==> src/rtl/ex_ctrl_pkg.sv <==
// EX sequencer shared types and sizes.
// FSM state encoding and counter widths.
package ex_ctrl_pkg;

  typedef enum logic [0:0] {
    ST_RUN     = 1'b0,
    ST_MD_WAIT = 1'b1
  } seq_state_e;

  localparam int MD_TIMEOUT_DEF = 100;
  localparam int MD_CNT_W       = 16;
  localparam int STALL_CNT_W    = 32;

endpackage

==> src/rtl/hazard_detect.sv <==
// Load-use hazard compare between EX load and ID sources.
// Purely combinational.
module hazard_detect (
  input  logic       ex_valid_i,
  input  logic       ex_mem_read_i,
  input  logic [4:0] ex_rd_i,
  input  logic       id_valid_i,
  input  logic [4:0] id_rs1_i,
  input  logic [4:0] id_rs2_i,
  input  logic       id_uses_rs2_i,
  output logic       hazard_o
);

  logic rs1_hit;
  logic rs2_hit;

  assign rs1_hit  = (ex_rd_i == id_rs1_i);
  assign rs2_hit  = id_uses_rs2_i & (ex_rd_i == id_rs2_i);
  assign hazard_o = ex_valid_i & ex_mem_read_i
                  & (ex_rd_i != 5'd0) & id_valid_i
                  & (rs1_hit | rs2_hit);

endmodule

==> src/rtl/ex_sequencer.sv <==
// Pipeline stall/flush sequencer around the EX stage.
// Handles mem freeze, branch flush, mul/div wait and load-use.
module ex_sequencer
  import ex_ctrl_pkg::*;
#(
  parameter int MD_TIMEOUT = MD_TIMEOUT_DEF
) (
  input  logic        clk_i,
  input  logic        rst_i,
  input  logic        id_valid_i,
  input  logic [4:0]  id_rs1_i,
  input  logic [4:0]  id_rs2_i,
  input  logic        id_uses_rs2_i,
  input  logic        ex_valid_i,
  input  logic        ex_mem_read_i,
  input  logic [4:0]  ex_rd_i,
  input  logic        ex_multicycle_i,
  input  logic        branch_taken_i,
  input  logic        mem_busy_i,
  input  logic        md_done_i,
  output logic        pc_write_o,
  output logic        if_id_write_o,
  output logic        id_ex_bubble_o,
  output logic        if_id_flush_o,
  output logic        ex_hold_o,
  output logic        md_start_o,
  output logic        md_abort_o,
  output logic        md_timeout_o,
  output logic [31:0] stall_cnt_o
);

  localparam logic [MD_CNT_W-1:0] MD_LAST = MD_CNT_W'(MD_TIMEOUT - 1);

  seq_state_e             state_q, state_d;
  logic [MD_CNT_W-1:0]    md_cnt_q, md_cnt_d;
  logic                   timeout_q, timeout_d;
  logic [STALL_CNT_W-1:0] stall_q, stall_d;
  logic                   hazard;

  hazard_detect u_hazard (
    .ex_valid_i    (ex_valid_i),
    .ex_mem_read_i (ex_mem_read_i),
    .ex_rd_i       (ex_rd_i),
    .id_valid_i    (id_valid_i),
    .id_rs1_i      (id_rs1_i),
    .id_rs2_i      (id_rs2_i),
    .id_uses_rs2_i (id_uses_rs2_i),
    .hazard_o      (hazard)
  );

  // Control outputs and next-state for the FSM and its counters.
  always_comb begin
    pc_write_o     = 1'b1;
    if_id_write_o  = 1'b1;
    id_ex_bubble_o = 1'b0;
    if_id_flush_o  = 1'b0;
    ex_hold_o      = 1'b0;
    md_start_o     = 1'b0;
    md_abort_o     = 1'b0;
    state_d        = state_q;
    md_cnt_d       = md_cnt_q;
    timeout_d      = timeout_q;
    if (rst_i) begin
      pc_write_o     = 1'b0;
      if_id_write_o  = 1'b0;
      id_ex_bubble_o = 1'b1;
    end else begin
      unique case (state_q)
        ST_RUN: begin
          if (mem_busy_i) begin
            pc_write_o    = 1'b0;
            if_id_write_o = 1'b0;
            ex_hold_o     = 1'b1;
          end else if (ex_valid_i && branch_taken_i) begin
            if_id_flush_o  = 1'b1;
            id_ex_bubble_o = 1'b1;
          end else if (ex_valid_i && ex_multicycle_i) begin
            md_start_o    = 1'b1;
            pc_write_o    = 1'b0;
            if_id_write_o = 1'b0;
            ex_hold_o     = 1'b1;
            state_d       = ST_MD_WAIT;
            md_cnt_d      = '0;
          end else if (hazard) begin
            pc_write_o     = 1'b0;
            if_id_write_o  = 1'b0;
            id_ex_bubble_o = 1'b1;
          end
        end
        ST_MD_WAIT: begin
          if (md_done_i) begin
            state_d = ST_RUN;
          end else if (md_cnt_q == MD_LAST) begin
            md_abort_o = 1'b1;
            timeout_d  = 1'b1;
            state_d    = ST_RUN;
          end else begin
            pc_write_o    = 1'b0;
            if_id_write_o = 1'b0;
            ex_hold_o     = 1'b1;
            md_cnt_d      = md_cnt_q + MD_CNT_W'(1);
          end
          if (mem_busy_i) begin
            pc_write_o    = 1'b0;
            if_id_write_o = 1'b0;
            ex_hold_o     = 1'b1;
          end
        end
      endcase
    end
  end

  // Saturating count of cycles with the PC frozen.
  always_comb begin
    stall_d = stall_q;
    if (!pc_write_o && (stall_q != '1)) begin
      stall_d = stall_q + STALL_CNT_W'(1);
    end
  end

  // State and counter registers with synchronous reset.
  always_ff @(posedge clk_i) begin
    if (rst_i) begin
      state_q   <= ST_RUN;
      md_cnt_q  <= '0;
      timeout_q <= 1'b0;
      stall_q   <= '0;
    end else begin
      state_q   <= state_d;
      md_cnt_q  <= md_cnt_d;
      timeout_q <= timeout_d;
      stall_q   <= stall_d;
    end
  end

  assign md_timeout_o = timeout_q & ~rst_i;
  assign stall_cnt_o  = rst_i ? '0 : stall_q;

endmodule

==> config.mk <==
export PLATFORM = ihp-sg13g2
export DESIGN_NAME = ex_sequencer
export DESIGN_NICKNAME = d
export VERILOG_FILES = /design/src/rtl/ex_ctrl_pkg.sv /design/src/rtl/hazard_detect.sv /design/src/rtl/ex_sequencer.sv
export SDC_FILE = /design/constraint.sdc
export NUM_CORES = 1
export LEC_CHECK = 0
export ABC_AREA = 1
export BUFFER_PORTS_ARGS = -buffer_cell sg13g2_buf_2
export CORE_ASPECT_RATIO = 1.5
export CORE_MARGIN = 20
export CORE_UTILIZATION = 57
export CTS_CLUSTER_SIZE = 5
export DETAILED_ROUTE_END_ITERATION = 10
export HOLD_SLACK_MARGIN = 0.15
export PLACE_DENSITY = 0.85
export SYNTH_ARGS = -nofsm -noshare
export SYNTH_HDL_FRONTEND = slang
export SYNTH_SLANG_ARGS = --single-unit
==> constraint.sdc <==
create_clock -name clk_i -period 2 [get_ports clk_i]
set_input_delay 0.6 -clock clk_i [delete_from_list [all_inputs] [get_ports clk_i]]
set_output_delay 0.6 -clock clk_i [all_outputs]
set_load 0.005 [all_outputs]
==> results.md, run 1 <==
* Outcome: finished with violations
* Violated checks: setup timing
* DIE AREA at 19940 µm²
* Type of origin of the critical path: input pin
* Design Power at 1.942 mW
* Die W at 122.2 µm
* Pre-antenna DRT Iters at 4
* YS warnings at 1
* Worst hold path class: register to register
* Endpoints failing hold at 0
* Clk_skew at 5.657 ps
* Average size of a mapped cell at 12.91 µm²
* RSZ-0062 raised after global routing: yes
* Crit-path max cell delay at 170 ps
* Cells after Synth at 447
* N_taps at 0
* Worst Path Arrival at 1510 ps
* DRT iter0 DRCs at 272
* Final Setup Violations at 4
* Tcrit/Tclk final at 105.3%
* CTS Root Cell: buf_4
* Starting Density at 60.36%
* Number of antenna violations at the first check in global routing at 0
* Flop and latch count out of synthesis at 50
* Slew Viols, Final at 0
* Worst-Margin Slew at 289.7 ps
* Mapped cell area at 5772 µm²
* Area delta synth->final at 29.96%
* Post-Place Worst Slack at -80.23 ps
* Worst-path cell chain: buf_8 > xnor2_1 > nand4_1 > o21ai_1 > nand2_1 > buf_1 > o21ai_1 > a21o_1 > buf_2
* Most used cell, CP: o21ai_1
* Max-slew headroom at 88.45%
* CTS tree: done
* Nets at 646
* Register area share after synthesis at 42.44%
* H-tree Lvls at 3
* Synth Flop Type: dfrbpq_1
* Critical-path top delay cell: nand4_1
* Vias at 3394
* Max-fanout violation count at 0
* Final wirelength at 12620 µm
* Fraction of layout cells with a size suffix above 1 at 17.92%
* Ports at 65
* Drt wl/cell at 20.19 µm
* Diode count at 0
* RePlAce Congestion at 0.5530
* Worst-path fanout max at 3
* Min-Delay Startpoint: stall_q[18]
* Die height at 163.2 µm
* # clock sinks at 50
* Crit end category: output pin
* Total track usage at 8.597%
* Max Cap Viol at 0
* Critical path origin: ex_rd_i[2]
* Setup CP Type: input pin to output pin
* Grt total ovfl at 0
* Leakage at 167.9 nW
* # fillers at 432
* Fmax at 474.8 MHz
* ANT nets after route at 0
* Via count of the first global-routing pass at 3152
* Cts bufs inserted at 9
* CTS max path bufs at 2
* Global-route wire length before repair at 19140 µm
* P per Cell Area at 258.9 nW/µm²
* Critical Path RT at 1400 ps
* DRC violations left at 0
* Pin count of the biggest net entering global routing at 9
* Port bufs at 64
* Reg clk slew, reported paths at 50 ps
* Worst setup margin at -106.2 ps
* Row count at 31
* Core box area at 9562 µm²
* DR vias/cell at 5.430
* Worst vdd ir at 3.226 mV
* Distinct cells, synth at 28
* Detailed placement HPWL at 9710 µm
* Latest clock arrival within the worst-skew pair at 240 ps
* Min cycle time layout at 2106 ps
* Reg2reg start: stall_q[0]
registers in the layout (all words and copies together) (netlist names):
name	count
stall_q	32
md_cnt_q	16
timeout_q	1
state_q	1
layout by cell type (no fill, tap or decap), types with 5 or more instances in the layout:
cell,count
nor3_2,8
a21oi_1,30
o21ai_1,6
buf_8,8
tiehi,50
nand2_2,13
nand2_1,58
nor2_1,77
buf_4,13
xnor2_1,13
dfrbpq_1,49
buf_2,61
nand3_1,33
xor2_1,5
buf_1,54
nor2b_1,18
nor3_1,30
inv_1,67
nand4_1,9
power breakdown:
group	switching [mW]	internal (mW)	total (mW)
Sequential	0.00947	1.36	1.37
Clock	0.225	0.175	0.400
Combinational	0.0913	0.0772	0.169
area by class of cell:
type	count	area, µm²	share of cell area [%]
repair buffers	129	1283	17.10
clock buffers	9	130.6	1.742
clock inverters	6	32.66	0.4354
flip-flops and latches	50	2451	32.68
inverters	65	382.8	5.104
multi-input cells	316	2858	38.10
tie cells	50	362.9	4.838
final timing paths:
check | end | depth (start not counted) | slack (ps)
max | id_ex_bubble_o | 9 | -110
min | stall_q[18] | 2 | 310
max reg2reg | stall_q[7] | 18 | -10
min reg2reg | stall_q[18] | 2 | 310
critical path, delay by kind of cell:
kind / cells / cell delay (ps)
AND/OR/NAND/NOR: 2 / 250
AO/OA/AOI/OAI: 3 / 340
buffers and inverters: 3 / 210
XOR/XNOR: 1 / 110
Yosys cell counts (all sizes together), types with 6 or more instances:
library cell  count  area share (%)
nor2             77             9.7
nand2            71             9.4
inv              65             6.1
dfrbpq           50              42
nor3             38             6.6
nand3            33             5.2
a21oi            31             5.0
nor2b            19             3.0
buf              15             2.6
xnor2            13             3.3
nand4             9             1.7
o21ai             6            0.94
cells by family after synthesis:
family	count (synthesis)	synth area share, %
and+or+nand+nor	256	37.13
buffers and inverters	80	8.739
DFF	50	42.44
AOI/OAI and AO/OA	42	7.041
xor gates and xnor gates	18	4.527
other	1	0.1257
metal layers:
metal / vias up / global-route usage [%] / wire (µm)
Metal5: - / 0 / 33
Metal4: 2 / 0.07022 / 977
Metal3: 166 / 11.46 / 4553
Metal2: 1456 / 24.20 / 7055
Metal1: 1770 / - / -
metrics by stage:
stage	cells	hold slack (ps)	setup TNS [ps]	instance area, µm²	utilization, %
floorplan	496	264.5	0	6127	-
global placement	591	276.3	-115.9	6938	72.56
detailed placement	591	299.2	-640.9	6938	72.56
CTS	606	313.2	-32.55	7250	75.83
global route	625	333.5	-1714	7501	78.44
finish	625	308.5	-192.0	7501	78.44
repair_timing:
item                                    in CTS  in global routing
pin swaps                                   12                 13
gates resized for setup                     18                 12
gates cloned                                 0                  0
hold buffers                                 0                  0
setup buffers                                0                 19
endpoints found under the setup margin       4                 34
(Power assumes the default switching activity.)
==> inputs of run 2 (changes only) <==
ABC_AREA = 0   (was 1)
PLACE_DENSITY = 0.86   (was 0.85)
==> results.md, run 2 <==
* Max-slew headroom at 87.17%
* Cts bufs inserted at 9
* YS warnings at 1
* Outcome: completed
* WP buf/inv at 4
* Cells after Synth at 371
* ANT nets after route at 0
* Pre-antenna DRT Iters at 5
* Commonest non-fill, non-tap cell in the layout: buf_2
* Nets at 536
* Latest clock arrival within the worst-skew pair at 230 ps
* CTS tree: done
* CTS max path bufs at 2
* Most common cell in the netlist: nor2_1
* Worst hold path class: register to register
* Hold Slack at 335.1 ps
* Total track usage at 8.274%
* Average size of a mapped cell at 15.42 µm²
* N_taps at 0
* Most flop-heavy register: stall_q
* Max Cap Viol at 0
* Min cycle time layout at 1963 ps
* CTS Root Cell: buf_4
* Dominant cell type by area after synthesis: dfrbpq_1
* Worst-path cell chain: buf_8 > xor2_1 > nor4_2 > a22oi_1 > o21ai_1 > buf_2 > inv_4 > buf_8
* H-tree Lvls at 3
* Synth Flop Type: dfrbpq_1
* Port bufs at 64
* Die W at 121.8 µm
* Register area share after synthesis at 42.82%
* Slew Viols, Final at 0
* Fraction of layout cells with a size suffix above 1 at 17.48%
* Via count of the first global-routing pass at 2867
* Area delta synth->final at 24.14%
* Crit end category: output pin
* DR vias/cell at 5.876
* DIE AREA at 19820 µm²
* Leakage at 189.3 nW
* Largest regs: stall_q: 32 flops, md_cnt_q: 16 flops
* Pin count of the biggest net entering global routing at 9
* Starting Density at 59.83%
* Setup CP Type: input pin to output pin
* Worst-Margin Slew at 321.8 ps
* Final Setup Violations at 0
* DRT iter0 DRCs at 272
* Clk_skew at 4.410 ps
* CP delay by family, top: buffers and inverters
* Hold-fix buffers at CTS at 0
* # fillers at 445
* Vias at 3026
* Critical-path top delay cell: nor4_2
* Global-route wire length before repair at 18190 µm
* RePlAce Congestion at 0.4783
* Synth cell count leaders: nor2_1, dfrbpq_1, nor2b_1
* Endpoints failing hold at 0
* Detailed placement HPWL at 9507 µm
* Type of origin of the critical path: input pin
* Grt total ovfl at 0
* Critical Path RT at 1400 ps
* Tcrit/Tclk final at 98.13%
* Max-fanout violation count at 0
* Crit-path max cell delay at 140 ps
* Most used cell, CP: buf_8
* Mapped cell area at 5721 µm²
* Design Power at 1.894 mW
* Flop and latch count out of synthesis at 50
* Core box area at 9562 µm²
* Final wirelength at 12040 µm
* Worst vdd ir at 3.903 mV
* DRC violations left at 0
* Ports at 65
* Ranking of synthesized cells by area: dfrbpq_1, mux2_1, nor2_1
* Max reg flops at 32
* Number of antenna violations at the first check in global routing at 0
* # clock sinks at 50
* Reg clk slew, reported paths at 50 ps
* Distinct cells, synth at 33
* Drt wl/cell at 23.37 µm
* Row count at 31
* Worst-path fanout max at 2
* Fmax at 509.5 MHz
* Worst Path Arrival at 1360 ps
* Area share of the largest cell type after synthesis at 42.82%
* Die height at 162.7 µm
* Commonest cells after routing, fill and taps aside: buf_2, nor2_1, tiehi
* P per Cell Area at 266.7 nW/µm²
* Diode count at 0
-- run 2: kinds of logic after synthesis --
logic type	Yosys count	share of synthesized area, %
mux	26	8.246
xor+xnor	24	6.089
flops	50	42.82
other cells	1	0.1269
buf+inv	32	4.028
compound gates	21	3.678
simple gates	217	35.01
-- run 2: path summary, 6_finish.rpt --
path	slack, ps	startpoint	to	depth (start not counted)
worst min register to register	340	stall_q[28]	stall_q[28]	2
worst max-delay path	40	id_rs2_i[1]	pc_write_o	8
worst min-delay path	340	stall_q[28]	stall_q[28]	2
worst max register to register	330	md_cnt_q[4]	stall_q[29]	11
-- run 2: metal layers --
layer / track usage [%] / vias to the layer above / wire length (µm)
Metal1: - / 1567 / -
Metal2: 24.32 / 1303 / 7358
Metal3: 9.740 / 154 / 3838
Metal4: 0.6822 / 2 / 838
Metal5: 0 / - / 1
-- run 2: tightest hold or removal path: stages, from the launching register on --
cell      delay, ps
dfrbpq_1        210
a21oi_1          50
nor3_1           40
-- run 2: cell type report --
cell class	count	area, µm²	share of cell area (%)
Sequential cell	50	2451	34.52
Timing Repair Buffer	97	963.4	13.57
Clock inverter	6	32.66	0.4599
Clock buffer	9	130.6	1.840
Inverter	15	87.09	1.226
Tie cell	50	362.9	5.110
Multi-Input combinational cell	288	3074	43.28
-- run 2: stage by stage --
| stage | worst slack [ps] | cell area [µm²] | utilization, % | TNS, ps | std cells |
|---|---|---|---|---|---|
| after floorplan | 20.23 | 6086 | - | 0 | 420 |
| after global placement | -55.34 | 6733 | 70.42 | -567.6 | 498 |
| after detailed placement | -105.5 | 6733 | 70.42 | -966.0 | 498 |
| after CTS | 3.393 | 6920 | 72.37 | 0 | 515 |
| after global routing | -6.004 | 7102 | 74.27 | -11.61 | 515 |
| final | 37.45 | 7102 | 74.27 | 0 | 515 |
-- run 2: power by group --
group          total, mW  internal, mW  switching, mW
Combinational      0.137        0.0615         0.0753
Sequential          1.36          1.35        0.00423
Clock              0.399         0.175          0.223
-- run 2: what timing repair did --
action	4_1_cts	5_1_grt
pin swaps	2	9
endpoints found under the setup margin	2	3
setup buffers	2	0
gates resized for setup	0	18
==> inputs of run 3 (changes only) <==
CORE_UTILIZATION = 58   (was 57)
CTS_BUF_LIST = sg13g2_buf_8   (was not set)
PLACE_DENSITY = 0.87   (was 0.86)
==> results.md, run 3 (synthesized netlist as in run 2, its figures left out) <==
* Clk_skew at 3.440 ps
* Final core area utilization at 75.00%
* Worst setup margin at -28.40 ps
* Die W at 121.1 µm
* Grt total ovfl at 0
* Post-Place Worst Slack at -92.91 ps
* Fmax at 493.0 MHz
* Ports at 65
* Non-filler cells, final at 514
* DP Cell Count at 499
* Diode count at 0
* Slew Viols, Final at 0
* Cts bufs inserted at 9
* DRT iter0 DRCs at 228
* R2r worst-path depth at 9
* Latest clock arrival within the worst-skew pair at 170 ps
* Metal4 routed WL at 840 µm
* Violated checks: setup timing
* Vias at 3062
* Multi-input logic area at 3045 µm²
* Nets at 535
* Final Setup Violations at 1
* Die height at 161.6 µm
* Starting Density at 60.54%
* Final wirelength at 11710 µm
* Pre-antenna DRT Iters at 4
* Hold path depth at 2
* Crit end category: output pin
* Pin count of the biggest net entering global routing at 9
* Fraction of layout cells with a size suffix above 1 at 16.93%
* Setup CP Type: input pin to output pin
* Outcome: finished with violations
* Most flop-heavy register: stall_q
* WL Metal2 at 7243 µm
* DR vias/cell at 5.957
* ANT nets after route at 0
* Type of origin of the critical path: input pin
* Drt wl/cell at 22.78 µm
* P per Cell Area at 294.3 nW/µm²
* Core box area at 9449 µm²
* DRC violations left at 0
* Total track usage at 8.386%
* Via count of the first global-routing pass at 2813
* Worst vdd ir at 4.952 mV
* # clock sinks at 50
* Number of antenna violations at the first check in global routing at 0
* Hold Slack at 318.0 ps
* Max reg flops at 32
* Commonest non-fill, non-tap cell in the layout: buf_2
* Design Power at 2.086 mW
* RePlAce Congestion at 0.4819
* Max-slew headroom at 87.56%
* CTS Root Cell: buf_8
* CTS max path bufs at 2
* Worst-Margin Slew at 311.8 ps
* DIE AREA at 19570 µm²
* Worst-path fanout max at 2
* Min cycle time layout at 2028 ps
* N_taps at 0
* Detailed placement HPWL at 9523 µm
* # fillers at 437
* Largest regs: stall_q: 32 flops, md_cnt_q: 16 flops
* Row count at 31
* Tcrit/Tclk final at 101.4%
* CTS tree: done
* Critical Path RT at 1400 ps
* Worst Path Arrival at 1430 ps
* Endpoints failing hold at 0
* Port bufs at 64
* Hold-fix buffers at CTS at 0
* Area delta synth->final at 23.88%
* Max-fanout violation count at 0
* H-tree Lvls at 3
* Commonest cells after routing, fill and taps aside: buf_2, nor2_1, dfrbpq_1, tiehi, nor2b_1
* Reg clk slew, reported paths at 30 ps
* Postcts setup bufs at 0
* Leakage at 183.2 nW
* Worst hold path class: register to register
* Register area at 2449 µm²
* Global-route wire length before repair at 18350 µm
* RSZ-0062 raised after global routing: yes
* Metal3 WL at 3626 µm
* Max Cap Viol at 0
-- run 3: power breakdown --
| part | switching, mW | internal, mW |
|---|---|---|
| Combinational | 0.0734 | 0.0562 |
| Sequential | 0.00390 | 1.36 |
| Clock | 0.251 | 0.340 |
| Total | 0.329 | 1.76 |
-- run 3: final timing paths --
| path | slack (ps) | end | startpoint |
|---|---|---|---|
| worst max-delay path | -30 | id_ex_bubble_o | id_rs2_i[3] |
| worst min-delay path | 320 | stall_q[27] | stall_q[27] |
| worst max register to register | 240 | stall_q[24] | md_cnt_q[8] |
| worst min register to register | 320 | stall_q[27] | stall_q[27] |
-- run 3: critical path, cell delays in order --
cell and delay, ps:
buf_16 60, xor2_1 120, nor4_2 160, a22oi_1 100, buf_1 90, o21ai_1 90
a21o_1 130, buf_2 80
-- run 3: repair_timing --
action	4_1_cts	5_1_grt
endpoints found under the setup margin	3	5
gates resized for setup	7	3
gates cloned	0	0
pin swaps	11	2
-- run 3: metal layers --
metal / GRT usage (%) / up-vias / share of wire [%]
Metal1: - / 1568 / -
Metal2: 25.99 / 1351 / 62
Metal3: 9.203 / 143 / 31
Metal4: 0.2382 / 0 / 7.2
Metal5: 0 / - / 0
-- run 3: per-stage QoR --
stage | setup TNS (ps) | cell area (µm²)
final | -28.40 | 7087
after global routing | -251.3 | 7087
after CTS | -6.847 | 7073
after detailed placement | -293.5 | 6744
after global placement | -2.947 | 6744
after floorplan | 0 | 6086
-- run 3: layout make-up --
class	count	area share, %
Sequential cell	50	34.56
Clock buffer	9	2.995
Inverter	15	1.178
Timing Repair Buffer	96	12.72
Clock inverter	6	0.4608
Tie cell	50	5.120
Multi-Input combinational cell	288	42.96
